--- src/rtl/mc_control_unit.sv ---
// Multicycle MIPS-subset control unit: FETCH/DECODE/EXEC/MEM/WB sequencing, memory
// wait timeout, sticky status flags and a retired-instruction counter.
module mc_control_unit #(
  parameter int WAIT_W     = 4,
  parameter int TIMEOUT_EN = 1,
  parameter int RETIRE_W   = 16
) (
  input  logic                clk,
  input  logic                n_rst,
  input  logic [31:0]         instr,
  input  logic                ihit,
  input  logic                dhit,
  input  logic                zero,
  output logic                iren,
  output logic                dren,
  output logic                dwen,
  output logic                ir_wen,
  output logic                pc_wen,
  output logic                reg_wen,
  output logic [1:0]          pc_src,
  output logic [1:0]          reg_dst,
  output logic                alu_src,
  output logic [3:0]          alu_ctr,
  output logic                ext_op,
  output logic                upper,
  output logic                mem_to_reg,
  output logic [15:0]         imm16,
  output logic [3:0]          state,
  output logic                halt,
  output logic                mem_timeout,
  output logic                illegal_op,
  output logic [RETIRE_W-1:0] retired
);

  typedef enum logic [3:0] {
    FETCH = 4'd0, DECODE = 4'd1, EXEC = 4'd2, MEMRD = 4'd3, MEMWR = 4'd4,
    WB = 4'd5, BRANCH = 4'd6, JUMP = 4'd7, HALT = 4'd8
  } state_t;

  localparam logic [5:0] OP_RTYPE = 6'h00, OP_J = 6'h02, OP_JAL = 6'h03, OP_BEQ = 6'h04,
                         OP_BNE = 6'h05, OP_ADDI = 6'h08, OP_ADDIU = 6'h09, OP_SLTI = 6'h0A,
                         OP_SLTIU = 6'h0B, OP_ANDI = 6'h0C, OP_ORI = 6'h0D, OP_XORI = 6'h0E,
                         OP_LUI = 6'h0F, OP_LW = 6'h23, OP_SW = 6'h2B, OP_HALT = 6'h3F;
  localparam logic [5:0] FN_SLL = 6'h00, FN_SRL = 6'h02, FN_JR = 6'h08, FN_ADD = 6'h20,
                         FN_ADDU = 6'h21, FN_SUB = 6'h22, FN_SUBU = 6'h23, FN_AND = 6'h24,
                         FN_OR = 6'h25, FN_XOR = 6'h26, FN_NOR = 6'h27, FN_SLT = 6'h2A,
                         FN_SLTU = 6'h2B;
  localparam logic [3:0] ALU_SLL = 4'd0, ALU_SRL = 4'd1, ALU_ADD = 4'd2, ALU_SUB = 4'd3,
                         ALU_AND = 4'd4, ALU_OR = 4'd5, ALU_XOR = 4'd6, ALU_NOR = 4'd7,
                         ALU_SLT = 4'd10, ALU_SLTU = 4'd11;
  localparam logic [WAIT_W-1:0] WAIT_ONE  = WAIT_W'(1);
  localparam logic [WAIT_W-1:0] WAIT_LAST = {{(WAIT_W-1){1'b1}}, 1'b0};

  state_t              r_state;
  logic                r_iren, r_dren, r_dwen, r_regWen, r_jumpPcWen;
  logic [1:0]          r_pcSrc, r_regDst;
  logic                r_aluSrc, r_extOp, r_upper, r_memToReg;
  logic [3:0]          r_aluCtr;
  logic [15:0]         r_imm16;
  logic [WAIT_W-1:0]   r_wait;
  logic                r_halt, r_memTimeout, r_illegal;
  logic [RETIRE_W-1:0] r_retired;

  logic [5:0] w_op, w_funct;
  state_t     w_decNext, w_next;
  logic       w_illegal, w_aluSrc, w_extOp, w_upper, w_retire;
  logic [3:0] w_aluCtr;
  logic [1:0] w_regDst, w_pcSrc;
  logic [15:0] w_imm16;
  logic       w_fetchHit, w_waiting, w_timeout;

  assign w_op       = instr[31:26];
  assign w_funct    = instr[5:0];
  assign w_fetchHit = (r_state == FETCH) && r_iren && ihit;
  assign w_waiting  = ((r_state == FETCH) && r_iren && !ihit) ||
                      ((r_state == MEMRD || r_state == MEMWR) && !dhit);
  assign w_timeout  = (TIMEOUT_EN != 0) && w_waiting && (r_wait == WAIT_LAST);

  // Instruction decode: routing out of DECODE plus the datapath selects for the instruction.
  always_comb begin
    w_decNext = FETCH;
    w_illegal = 1'b0;
    w_aluCtr  = ALU_ADD;
    w_aluSrc  = 1'b1;
    w_extOp   = 1'b0;
    w_upper   = 1'b0;
    w_imm16   = instr[15:0];
    w_regDst  = 2'd1;
    w_pcSrc   = 2'd0;
    case (w_op)
      OP_RTYPE: begin
        w_regDst  = 2'd0;
        w_aluSrc  = 1'b0;
        w_decNext = EXEC;
        case (w_funct)
          FN_SLL:          begin w_aluCtr = ALU_SLL; w_aluSrc = 1'b1; w_imm16 = {11'b0, instr[10:6]}; end
          FN_SRL:          begin w_aluCtr = ALU_SRL; w_aluSrc = 1'b1; w_imm16 = {11'b0, instr[10:6]}; end
          FN_JR:           begin w_decNext = JUMP; w_pcSrc = 2'd3; end
          FN_ADD, FN_ADDU: w_aluCtr = ALU_ADD;
          FN_SUB, FN_SUBU: w_aluCtr = ALU_SUB;
          FN_AND:          w_aluCtr = ALU_AND;
          FN_OR:           w_aluCtr = ALU_OR;
          FN_XOR:          w_aluCtr = ALU_XOR;
          FN_NOR:          w_aluCtr = ALU_NOR;
          FN_SLT:          w_aluCtr = ALU_SLT;
          FN_SLTU:         w_aluCtr = ALU_SLTU;
          default:         begin w_decNext = FETCH; w_illegal = 1'b1; end
        endcase
      end
      OP_J:              begin w_decNext = JUMP; w_pcSrc = 2'd2; end
      OP_JAL:            begin w_decNext = JUMP; w_pcSrc = 2'd2; w_regDst = 2'd2; end
      OP_BEQ, OP_BNE:    begin w_decNext = BRANCH; w_aluCtr = ALU_SUB; w_aluSrc = 1'b0;
                               w_extOp = 1'b1; w_pcSrc = 2'd1; end
      OP_HALT:           w_decNext = HALT;
      OP_ADDI, OP_ADDIU: begin w_decNext = EXEC; w_extOp = 1'b1; end
      OP_SLTI:           begin w_decNext = EXEC; w_extOp = 1'b1; w_aluCtr = ALU_SLT; end
      OP_SLTIU:          begin w_decNext = EXEC; w_extOp = 1'b1; w_aluCtr = ALU_SLTU; end
      OP_ANDI:           begin w_decNext = EXEC; w_aluCtr = ALU_AND; end
      OP_ORI:            begin w_decNext = EXEC; w_aluCtr = ALU_OR; end
      OP_XORI:           begin w_decNext = EXEC; w_aluCtr = ALU_XOR; end
      OP_LUI:            begin w_decNext = EXEC; w_upper = 1'b1; end
      OP_LW, OP_SW:      begin w_decNext = EXEC; w_extOp = 1'b1; end
      default:           w_illegal = 1'b1;
    endcase
  end

  // A hit is tested before the timeout, so a hit on the terminal-count cycle still proceeds.
  always_comb begin
    w_next   = r_state;
    w_retire = 1'b0;
    case (r_state)
      FETCH:  if (w_fetchHit) w_next = DECODE; else if (w_timeout) w_next = HALT;
      DECODE: w_next = w_decNext;
      EXEC:   w_next = (w_op == OP_LW) ? MEMRD : (w_op == OP_SW) ? MEMWR : WB;
      MEMRD:  if (dhit) w_next = WB; else if (w_timeout) w_next = HALT;
      MEMWR:  if (dhit) begin w_next = FETCH; w_retire = 1'b1; end
              else if (w_timeout) w_next = HALT;
      WB, BRANCH, JUMP: begin w_next = FETCH; w_retire = 1'b1; end
      HALT:   w_next = HALT;
      default: w_next = FETCH;
    endcase
  end

  // Strobes are registered from the next state; selects are captured when DECODE
  // resolves and held until the instruction finishes.
  always_ff @(posedge clk or negedge n_rst) begin
    if (!n_rst) begin
      r_state      <= FETCH;
      r_iren       <= 1'b0;
      r_dren       <= 1'b0;
      r_dwen       <= 1'b0;
      r_regWen     <= 1'b0;
      r_jumpPcWen  <= 1'b0;
      r_pcSrc      <= 2'd0;
      r_regDst     <= 2'd0;
      r_aluSrc     <= 1'b0;
      r_extOp      <= 1'b0;
      r_upper      <= 1'b0;
      r_memToReg   <= 1'b0;
      r_aluCtr     <= 4'd0;
      r_imm16      <= 16'd0;
      r_wait       <= '0;
      r_halt       <= 1'b0;
      r_memTimeout <= 1'b0;
      r_illegal    <= 1'b0;
      r_retired    <= '0;
    end else begin
      r_state     <= w_next;
      r_iren      <= (w_next == FETCH);
      r_dren      <= (w_next == MEMRD);
      r_dwen      <= (w_next == MEMWR);
      r_regWen    <= (w_next == WB) || ((w_next == JUMP) && (w_op == OP_JAL));
      r_jumpPcWen <= (w_next == JUMP);
      if ((w_next != r_state) && (w_next == FETCH || w_next == MEMRD || w_next == MEMWR))
        r_wait <= '0;
      else if (w_waiting && (r_wait != '1))
        r_wait <= r_wait + WAIT_ONE;
      if (w_next == FETCH || w_next == HALT) begin
        r_pcSrc    <= 2'd0;
        r_regDst   <= 2'd0;
        r_aluSrc   <= 1'b0;
        r_extOp    <= 1'b0;
        r_upper    <= 1'b0;
        r_memToReg <= 1'b0;
        r_aluCtr   <= 4'd0;
        r_imm16    <= 16'd0;
      end else if (r_state == DECODE) begin
        r_pcSrc    <= w_pcSrc;
        r_regDst   <= w_regDst;
        r_aluSrc   <= w_aluSrc;
        r_extOp    <= w_extOp;
        r_upper    <= w_upper;
        r_memToReg <= (w_op == OP_LW);
        r_aluCtr   <= w_aluCtr;
        r_imm16    <= w_imm16;
      end
      r_halt       <= r_halt | (w_next == HALT);
      r_memTimeout <= r_memTimeout | w_timeout;
      r_illegal    <= r_illegal | ((r_state == DECODE) && w_illegal);
      if (w_retire)
        r_retired <= r_retired + RETIRE_W'(1);
    end
  end

  assign iren        = r_iren;
  assign dren        = r_dren;
  assign dwen        = r_dwen;
  assign ir_wen      = w_fetchHit;
  assign pc_wen      = w_fetchHit | r_jumpPcWen |
                       ((r_state == BRANCH) && (zero ^ (w_op == OP_BNE)));
  assign reg_wen     = r_regWen;
  assign pc_src      = r_pcSrc;
  assign reg_dst     = r_regDst;
  assign alu_src     = r_aluSrc;
  assign alu_ctr     = r_aluCtr;
  assign ext_op      = r_extOp;
  assign upper       = r_upper;
  assign mem_to_reg  = r_memToReg;
  assign imm16       = r_imm16;
  assign state       = r_state;
  assign halt        = r_halt;
  assign mem_timeout = r_memTimeout;
  assign illegal_op  = r_illegal;
  assign retired     = r_retired;

endmodule

--- config.mk ---
export PLATFORM = asap7
export DESIGN_NAME = mc_control_unit
export DESIGN_NICKNAME = d
export VERILOG_FILES = /design/src/rtl/mc_control_unit.sv
export SDC_FILE = /design/constraint.sdc
export NUM_CORES = 1
export LEC_CHECK = 0
export BUFFER_PORTS_ARGS = -buffer_cell BUFx2_ASAP7_75t_R
export CAP_MARGIN = 5
export CORE_MARGIN = 1.5
export CORE_UTILIZATION = 50
export CORNER = BC
export CTS_CLUSTER_SIZE = 16
export DETAILED_ROUTE_END_ITERATION = 12
export PLACE_DENSITY = 0.76
export SLEW_MARGIN = 20
export SYNTH_ARGS = -nofsm -noshare
export SYNTH_HDL_FRONTEND = slang
export SYNTH_SLANG_ARGS = --single-unit
--- constraint.sdc ---
# times in ps, capacitances in fF
create_clock -name clk -period 220 [get_ports clk]
set_clock_uncertainty 5 [all_clocks]
set_input_delay 11 -clock clk [delete_from_list [all_inputs] [get_ports clk]]
set_output_delay 11 -clock clk [all_outputs]
set_load 10 [all_outputs]
==> flow_summary.yaml, run 1 <==
timing:
  period_share: 1.09
  worst_slack_ps: -18.8
  timing.final.max_slew_violations: 0
  tightest_slew_ps: 124
  slew_headroom: 0.614
  rsz0062_at_grt: "yes"
  max_freq_mhz: 4190
  finalSetupViolCount: 39
  hold_violations: 0
  finalCriticalPeriod_ps: 239
  fin_tns_setup_ps: -514
  hold_slack_ps: 2.24
cells_and_area:
  final_core_util: 0.712
  nNetsFinal: 623
  antenna_cells: 0
  drive_above_1_share: 0.462
  syn2layout_area_growth_pct: 37.0
global_routing:
  grt_pass1_vias: 4058
  grt.overflow.total: 0
  grt_pass1_wl_um: 1910
  grt_use_total: 0.0873
  grt_max_degree: 37
placement:
  gp_congestion: 0.527
  detailed_place_hpwl_um: 921
  portBuffers: 83
die:
  core_area_um2: 97.6
  die-area_um2: 171
  initial_core_util: 0.520
  rows: 36
  pin_count: 94
  die_height_um: 13.1
  die_w_um: 13.1
synth:
  async_reset_ff_frac: 1.00
  synth_simple_gate_area_frac: 0.219
  synth_compound_area_frac: 0.178
  syn_inst: 365
  ys.flop_type: "DFFASRHQNx1"
  ys_ff_latch: 60
  netlist.area_leader.share: 0.448
  synth_xor_area_frac: 0.0446
  synth_seq_area_share: 0.448
  synth.avg_cell_area_um2: 0.139
  synth_top_area_cell: "DFFASRHQNx1"
  synth_fa_ha_area_frac: 0
  yosysWarnings: 1
  synth_area_um2: 50.7
  synth_comb_area_leader: "simple AND/OR/NAND/NOR gates"
  synthDistinctLibCells: 40
  synth.area.top_cells: "DFFASRHQNx1, INVx1, OA211x2, XNOR2x2, AND2x2"
setup_path:
  path_common_cell: "BUFx6f"
  crit_family: "simple AND/OR/NAND/NOR gates"
  cp_max_fo: 11
  path_buf_inv: 2
  cp.required_ps: 255
  critPathKind: "flip-flop to flip-flop"
  startpoint_type: "flip-flop"
  slowest_delay_ps: 57
  endpoint_kind: "flip-flop"
  critical_path_arrival_ps: 274
  path_cells: "NAND2x1, OR3x1, BUFx6f, AO211x2, NAND2x2, OR3x2, BUFx6f, OA211x2"
  cp_slowest_cell: "DFFASRHQNx1"
route:
  vias: 4293
  post_drt_wl_per_cell_um: 1.81
  drt_wl_total_um: 1200
  dr.first_iter.drc_count: 107
  firstDrtPassIters: 3
  ant_nets: 0
  vias_per_cell: 6.48
  drc: 0
clock_network:
  clk_pin_slew_ps: 24
  cts_htree_levels: 3
  numCtsBuffers: 9
  cts_tree: "done"
  ctsRootBufferMaster: "BUFx2"
  cts.sinks: 60
  clk_latency_ps: 45
  clk_path_buf_depth: 2
hold_path:
  hold_path_class: "input pin to flip-flop"
power:
  peakVddDrop_v: 0.0114
  finalPower_mw: 2.00
  power_leakage_nw: 39.6
  power_density_nw_per_um2: 28900
run_status:
  status: "complete, but fails checks"
  violations: "setup timing"
flow_run:
  drv_cap: 0
worst reg2reg max path, stage by stage, from the launching register on:
cell	delay [ps]
DFFASRHQNx1	57
NAND2x1	24
OR3x1	18
BUFx6f	16
AO211x2	24
NAND2x2	9
OR3x2	31
BUFx6f	18
OA211x2	32
per-stage QoR:
stage | cell area (um2) | instances | worst slack, ps
finish | 69.5 | 663 | -18.8
global route | 69.5 | 663 | -22.6
CTS | 69.4 | 662 | -15.1
detailed placement | 64.9 | 608 | -15.7
global placement | 64.9 | 608 | -13.9
floorplan | 54.0 | 424 | -24.2
layout by cell type, fill, tap and decap left out, drive strengths merged:
cell type / netlist / final
AND4: 5 / 5
NOR2: 11 / 11
NAND3: 2 / 2
OR4: 14 / 14
TIEHI: 1 / 60
XOR2: 1 / 1
NOR3: 2 / 2
INV: 72 / 76
AND5: 4 / 4
OR3: 16 / 16
NAND2: 19 / 19
AO211: 2 / 2
DFFASRHQN: 60 / 60
XNOR2: 13 / 13
BUF: 24 / 187
AOI21: 7 / 7
OA31: 1 / 1
AO22: 1 / 1
AO221: 1 / 1
OA21: 7 / 7
AO21: 16 / 16
OAI21: 8 / 8
OA211: 18 / 18
AO32: 14 / 14
OR2: 5 / 5
AO33: 1 / 1
OA22: 2 / 2
AND2: 19 / 19
AND3: 12 / 12
OR5: 7 / 7
final timing paths:
kind                            cells after the start   startpoint  slack (ps)          end
worst min-delay path                                4     instr[1]           2     imm16[1]
worst max register to register                      8     state[2]         -19   alu_ctr[2]
min in group asynchronous                           5        n_rst           4     imm16[2]
max in group asynchronous                           5        n_rst         150    imm16[13]
worst max-delay path                                8     state[2]         -19   alu_ctr[2]
worst min register to register                      1  mem_timeout          33  mem_timeout
synth_stat cells (2+ instances only):
cell,instances
OR2x2,5
OA22x2,2
AO32x1,14
NAND2x1,18
INVx1,67
AND3x1,12
OAI21x1,8
BUFx2,11
BUFx6f,3
NOR2x1,11
XNOR2x2,12
AND4x1,5
OR5x1,7
AO211x2,2
OA211x2,18
NAND3x1,2
AOI21x1,7
OR4x1,14
OR3x1,15
BUFx3,8
AO21x1,15
AND2x2,19
DFFASRHQNx1,60
AND5x1,4
INVx2,4
NOR3x1,2
OA21x2,7
layer usage:
metal  track usage  vias to the layer above  routed length, um
M4          0.0220                       65                115
M1               -                     1619                  -
M7               0                        -                  0
M5          0.0327                        0                 63
M2           0.184                     2299                417
M6               0                        0                  0
M3           0.186                      310                601
final cells by class:
cell class                 instances  area, um2
fill                             536       28.1
sequential                        60       22.7
multi-input combinational        208       22.7
timing repair buffer             175       14.6
inverter                          72       3.40
tie                               60       2.62
tap                               72       2.10
clock buffer                      12      0.977
clock inverter                     4      0.292
report_power, final:
| part | switching, mW | internal, mW | leakage [nW] |
|---|---|---|---|
| logic | 0.760 | 0.485 | 32.3 |
| registers | 0.0560 | 0.453 | 6.50 |
| clock network | 0.155 | 0.0956 | 0.826 |
kinds of logic (layout without fill, tap and decap cells):
logic type | after synthesis | after routing
and+or+nand+nor | 116 | 116
buffers and inverters | 96 | 263
other | 1 | 60
xor gates and xnor gates | 14 | 14
AOI/OAI and AO/OA | 78 | 78
DFF | 60 | 60
timing repair:
action	CTS	global route
setup buffers	7	2
hold buffers	31	0
gates resized for setup	7	2
pin swaps	15	8
endpoints found under the setup margin	42	45
endpoints found under the hold margin	55	0
No activity file was read; power rests on OpenSTA's default activity.
==> run 2, diff against run 1 <==
--- a/config.mk
+++ b/config.mk
@@ -14,2 +14,3 @@
 export DETAILED_ROUTE_END_ITERATION = 12
+export GPL_ROUTABILITY_DRIVEN = 0
 export PLACE_DENSITY = 0.76
--- a/constraint.sdc
+++ b/constraint.sdc
@@ -5,2 +5,2 @@
 set_output_delay 11 -clock clk [all_outputs]
-set_load 10 [all_outputs]
+set_load 5 [all_outputs]
==> run 2 against run 1 <==
The flow still finishes with violations (setup timing). Maximum frequency shrank 0.37%. Clock power grew 10%. Combinational power shrank 12%. Via count shrank 0.21%. Global-route usage shrank 0.082 points. Highest routed layer unchanged.
==> flow_summary.yaml, run 2 (synthesized netlist as in run 1, its figures left out) <==
global_routing:
  grt_max_degree: 41
  grt.overflow.total: 0
  grt_pass1_wl_um: 1900
  grt_use_total: 0.0865
  grt_pass1_vias: 3987
setup_path:
  rrSetupSlack_ps: -20
  cp_slowest_cell: "DFFASRHQNx1"
  path_cells: "BUFx6f, AND4x1, AND3x1, AOI21x1, OA211x2, AO221x1, OR4x2, AOI21x1"
  critical_path_arrival_ps: 267
  path_common_cell: "AOI21x1"
  startpoint_type: "flip-flop"
  endpoint_kind: "flip-flop"
  cp.required_ps: 247
  slowest_delay_ps: 50
  path_buf_inv: 1
  cp_max_fo: 6
  crit_family: "simple AND/OR/NAND/NOR gates"
  critPathKind: "flip-flop to flip-flop"
cells_and_area:
  layout_commonest_cell: "BUFx2"
  drive_above_1_share: 0.466
  syn2layout_area_growth_pct: 38.3
  nNetsFinal: 628
  layout_common_cells: "BUFx2, INVx1, DFFASRHQNx1, TIEHIx1, BUFx3"
  fin_area_um2: 70.1
  antenna_cells: 0
placement:
  preCtsSetupSlack_ps: -18.2
  post_dp_cell_area_um2: 64.7
  detailed_place_hpwl_um: 931
  portBuffers: 83
timing:
  slew_headroom: 0.782
  tightest_slew_ps: 69.8
  timing.final.max_slew_violations: 0
  rsz0062_at_grt: "yes"
  hold_violations: 0
  max_freq_mhz: 4170
  finalSetupViolCount: 40
  fin_tns_setup_ps: -545
  finalCriticalPeriod_ps: 240
  period_share: 1.09
  worst_slack_ps: -19.6
clock_network:
  clk_pin_slew_ps: 25
  clk_path_buf_depth: 2
  cts.sinks: 60
  ctsRootBufferMaster: "BUFx2"
  clk_latency_ps: 47
  cts_htree_levels: 3
  cts_tree: "done"
  numCtsBuffers: 9
power:
  peakVddDrop_v: 0.00883
  finalPower_mw: 1.88
  power_density_nw_per_um2: 26800
  power_leakage_nw: 40.4
run_status:
  violations: "setup timing"
  status: "complete, but fails checks"
die:
  core_area_um2: 97.6
  die_w_um: 13.1
  initial_core_util: 0.520
  die-area_um2: 171
  rows: 36
  pin_count: 94
  die_height_um: 13.1
route:
  vias: 4284
  drc: 0
  ant_nets: 0
  vias_per_cell: 6.41
  wl_m3_um: 626
  post_drt_wl_per_cell_um: 1.84
  dr.first_iter.drc_count: 112
  drt-m2-wl_um: 422
  wl_m4_um: 117
  firstDrtPassIters: 4
  drt_wl_total_um: 1230
hold_path:
  hold_path_class: "input pin to flip-flop"
flow_run:
  drv_cap: 0
run 2: changes by cell type in the layout (fill, tap and decap cells not counted), sizes merged:
cell and delta:
BUF +4, INV +1
run 2: final cells by class:
type / instances / area [um2]
Fill cell: 536 / 27.5
Clock inverter: 5 / 0.423
Timing Repair Buffer: 180 / 15.2
Inverter: 72 / 3.32
Multi-Input combinational cell: 208 / 22.7
Tie cell: 60 / 2.62
Tap cell: 72 / 2.10
Clock buffer: 11 / 1.01
Sequential cell: 60 / 22.7
run 2: path summary, 6_finish.rpt:
| kind | endpoint | startpoint | cells past startpoint |
|---|---|---|---|
| hold reg to reg | mem_timeout | mem_timeout | 1 |
| setup / recovery | r_wait[2] | state[3] | 8 |
| max in group asynchronous | alu_ctr[0] | n_rst | 5 |
| min in group asynchronous | retired[6] | n_rst | 5 |
| setup reg to reg | r_wait[2] | state[3] | 8 |
| hold / removal | alu_ctr[2] | instr[3] | 4 |
run 2: per-stage QoR:
step	utilization	std cells	hold WS (ps)
2_1_floorplan	-	424	-10.9
3_3_place_gp	0.663	607	17.5
3_5_place_dp	0.663	607	17.8
4_1_cts	0.707	660	1.05
5_1_grt	0.718	668	1.21
6_report	0.718	668	3.64
run 2: where the power goes:
part           switching [mW]  leakage, nW  internal, mW  total, mW
combinational           0.593         32.9         0.505       1.10
sequential             0.0559         6.50         0.453      0.509
clock                   0.166         1.01         0.109      0.276
run 2: worst reg2reg max path: stages, from the launching register on:
cell	delay, ps
DFFASRHQNx1	50
BUFx6f	18
AND4x1	21
AND3x1	23
AOI21x1	8
OA211x2	30
AO221x1	21
OR4x2	39
AOI21x1	12
run 2: timing repair:
item | 4_1_cts | 5_1_grt
hold buffers | 33 | 1
endpoints found under the hold margin | 39 | 1
gates resized for setup | 6 | 9
cloned | 0 | 1
pin swaps | 13 | 19
setup endpoints to repair | 43 | 47
setup buffers | 4 | 6
run 2: routing by layer:
metal	global-route usage	share of wire
M2	0.189	0.34
M3	0.181	0.51
M4	0.0220	0.095
M5	0.0283	0.050
M6	0	0
M7	0	0
==> run 3, diff against run 2 <==
- PLACE_DENSITY: 0.76 -> 0.86
==> run 3 against run 2 <==
The flow still finishes with violations (setup timing). Count of clock-buffer cells in the layout fell by 2. Sequential share of layout area up 0.37 points. Routed wire length increased by 2.4%. Final cell count decreased by 0.45%. Power fell by 2.9%. Design area down 1.1%. Critical path depth did not move. Sequential power about the same. Combinational power is 4% lower. Die area unchanged. Maximum frequency rose by 0.33%. Largest power group unchanged. Highest routed layer unchanged.
==> flow_summary.yaml, run 3 (synthesized netlist as in run 1, its figures left out) <==
global_routing:
  grt_use_total: 0.0894
  grt_use_m3: 0.190
  grt_pass1_vias: 4025
  m4_usage: 0.0216
  grt.busiest_layer: "M3"
  grt.overflow.total: 0
  grt.m2_usage: 0.183
  grt_max_degree: 39
  grt_pass1_wl_um: 1950
placement:
  portBuffers: 83
  place_inst: 602
  detailed_place_hpwl_um: 919
timing:
  finalSetupViolCount: 39
  worst_slack_ps: -18.8
  tightest_slew_ps: 76.9
  slew_headroom: 0.760
  period_share: 1.09
  hold_violations: 0
  rsz0062_at_grt: "yes"
  finalCriticalPeriod_ps: 239
  max_freq_mhz: 4190
  timing.final.max_slew_violations: 0
  hold_slack_ps: 2.82
clock_network:
  ctsRootBufferMaster: "BUFx2"
  clk_path_buf_depth: 2
  cts.sinks: 60
  cts_htree_levels: 3
  clk_pin_slew_ps: 28
  numCtsBuffers: 9
  clk_latency_ps: 47
  cts_tree: "done"
route:
  vias_per_cell: 6.66
  ant_nets: 0
  drc: 0
  drt_wl_total_um: 1260
  firstDrtPassIters: 4
  post_drt_wl_per_cell_um: 1.89
  dr.first_iter.drc_count: 120
  vias: 4431
cells_and_area:
  multiInputGateArea_um2: 22.8
  drive_above_1_share: 0.465
  seqCellArea_um2: 22.7
  syn2layout_area_growth_pct: 36.7
  layout_commonest_cell: "BUFx2"
  layout_common_cells: "BUFx2, INVx1, DFFASRHQNx1, TIEHIx1, BUFx3"
  final_core_util: 0.710
  instances_no_fill: 665
  nFillCells: 455
  nNetsFinal: 625
  antenna_cells: 0
hold_path:
  hp-start: "instr[6]"
  hold_path_class: "input pin to flip-flop"
setup_path:
  critical_path.reg2reg.startpoint: "state[2]"
  critical_path_arrival_ps: 267
  r2r_cells: 8
  cp.required_ps: 249
  cp-endpoint: "imm16[4]"
  rrSetupSlack_ps: -19
  r2r-end: "imm16[4]"
  startpoint_type: "flip-flop"
  critPathKind: "flip-flop to flip-flop"
  crit_path_start: "state[2]"
  endpoint_kind: "flip-flop"
  cp_max_fo: 11
power:
  power_leakage_nw: 39.2
  peakVddDrop_v: 0.0111
  finalPower_mw: 1.83
  power_density_nw_per_um2: 26400
die:
  die_w_um: 13.1
  pin_count: 94
  core_area_um2: 97.6
  die_height_um: 13.1
  initial_core_util: 0.520
  die-area_um2: 171
  rows: 36
run_status:
  violations: "setup timing"
  status: "complete, but fails checks"
flow_run:
  drv_cap: 0
==> run 3: cell types whose count changed in the layout (fill, tap and decap cells not counted), sizes merged <==
cell  before  now
BUF      191  186
INV       77   79
==> run 3: layer usage <==
layer / vias up / routed length (um)
M1: 1624 / -
M2: 2347 / 395
M3: 382 / 646
M4: 78 / 145
M5: 0 / 72
M6: 0 / 0
M7: - / 0
==> run 3: area by class of cell <==
type                            count  share of cell area
Tie cell                           60              0.0378
Clock buffer                        9             0.00946
Clock inverter                      7             0.00883
Multi-Input combinational cell    208               0.329
Sequential cell                    60               0.328
Inverter                           72              0.0479
Tap cell                           72              0.0303
Timing Repair Buffer              177               0.209
==> run 3: worst max-delay path, cell delays in order (launching register included) <==
cell and delay, ps:
DFFASRHQNx1 57, BUFx6f 21, OR4x1 27, AO22x1 19, OA211x2 30, INVx2 8
OR3x2 18, BUFx6f 18, OA211x2 20
==> run 3: metrics by stage <==
stage	setup slack, ps	cell area (um2)	setup TNS (ps)
CTS	-16.5	68.7	-438
finish	-18.8	69.3	-570
global route	-22.7	69.3	-738
floorplan	-23.3	53.8	-476
detailed placement	-13.9	64.1	-318
global placement	-11.1	64.1	-231
==> run 3: worst min-delay path by stage <==
stage / end / slack (ps) / cells past startpoint
after floorplan: alu_ctr[0] / -11 / 0
after global placement: iren / 19 / 1
after detailed placement: state[3] / 19 / 1
after CTS: alu_ctr[2] / 0.4 / 4
after global routing: imm16[6] / 2 / 5
final: imm16[6] / 3 / 5
==> run 3: power breakdown <==
| part | leakage, nW | switching (mW) | internal [mW] | total (mW) |
|---|---|---|---|---|
| Combinational | 31.9 | 0.590 | 0.475 | 1.06 |
| Sequential | 6.50 | 0.0541 | 0.453 | 0.507 |
| Clock | 0.848 | 0.180 | 0.0762 | 0.257 |
| Total | 39.2 | 0.825 | 1.00 | 1.83 |
==> run 3: repair_timing <==
item                                   CTS  global route
setup buffers                            6             5
hold buffers                            34             1
endpoints found under the hold margin   43             1
cloned                                   0             1
pin swaps                               10            13
setup endpoints to repair               42            45
gates resized for setup                  8             3
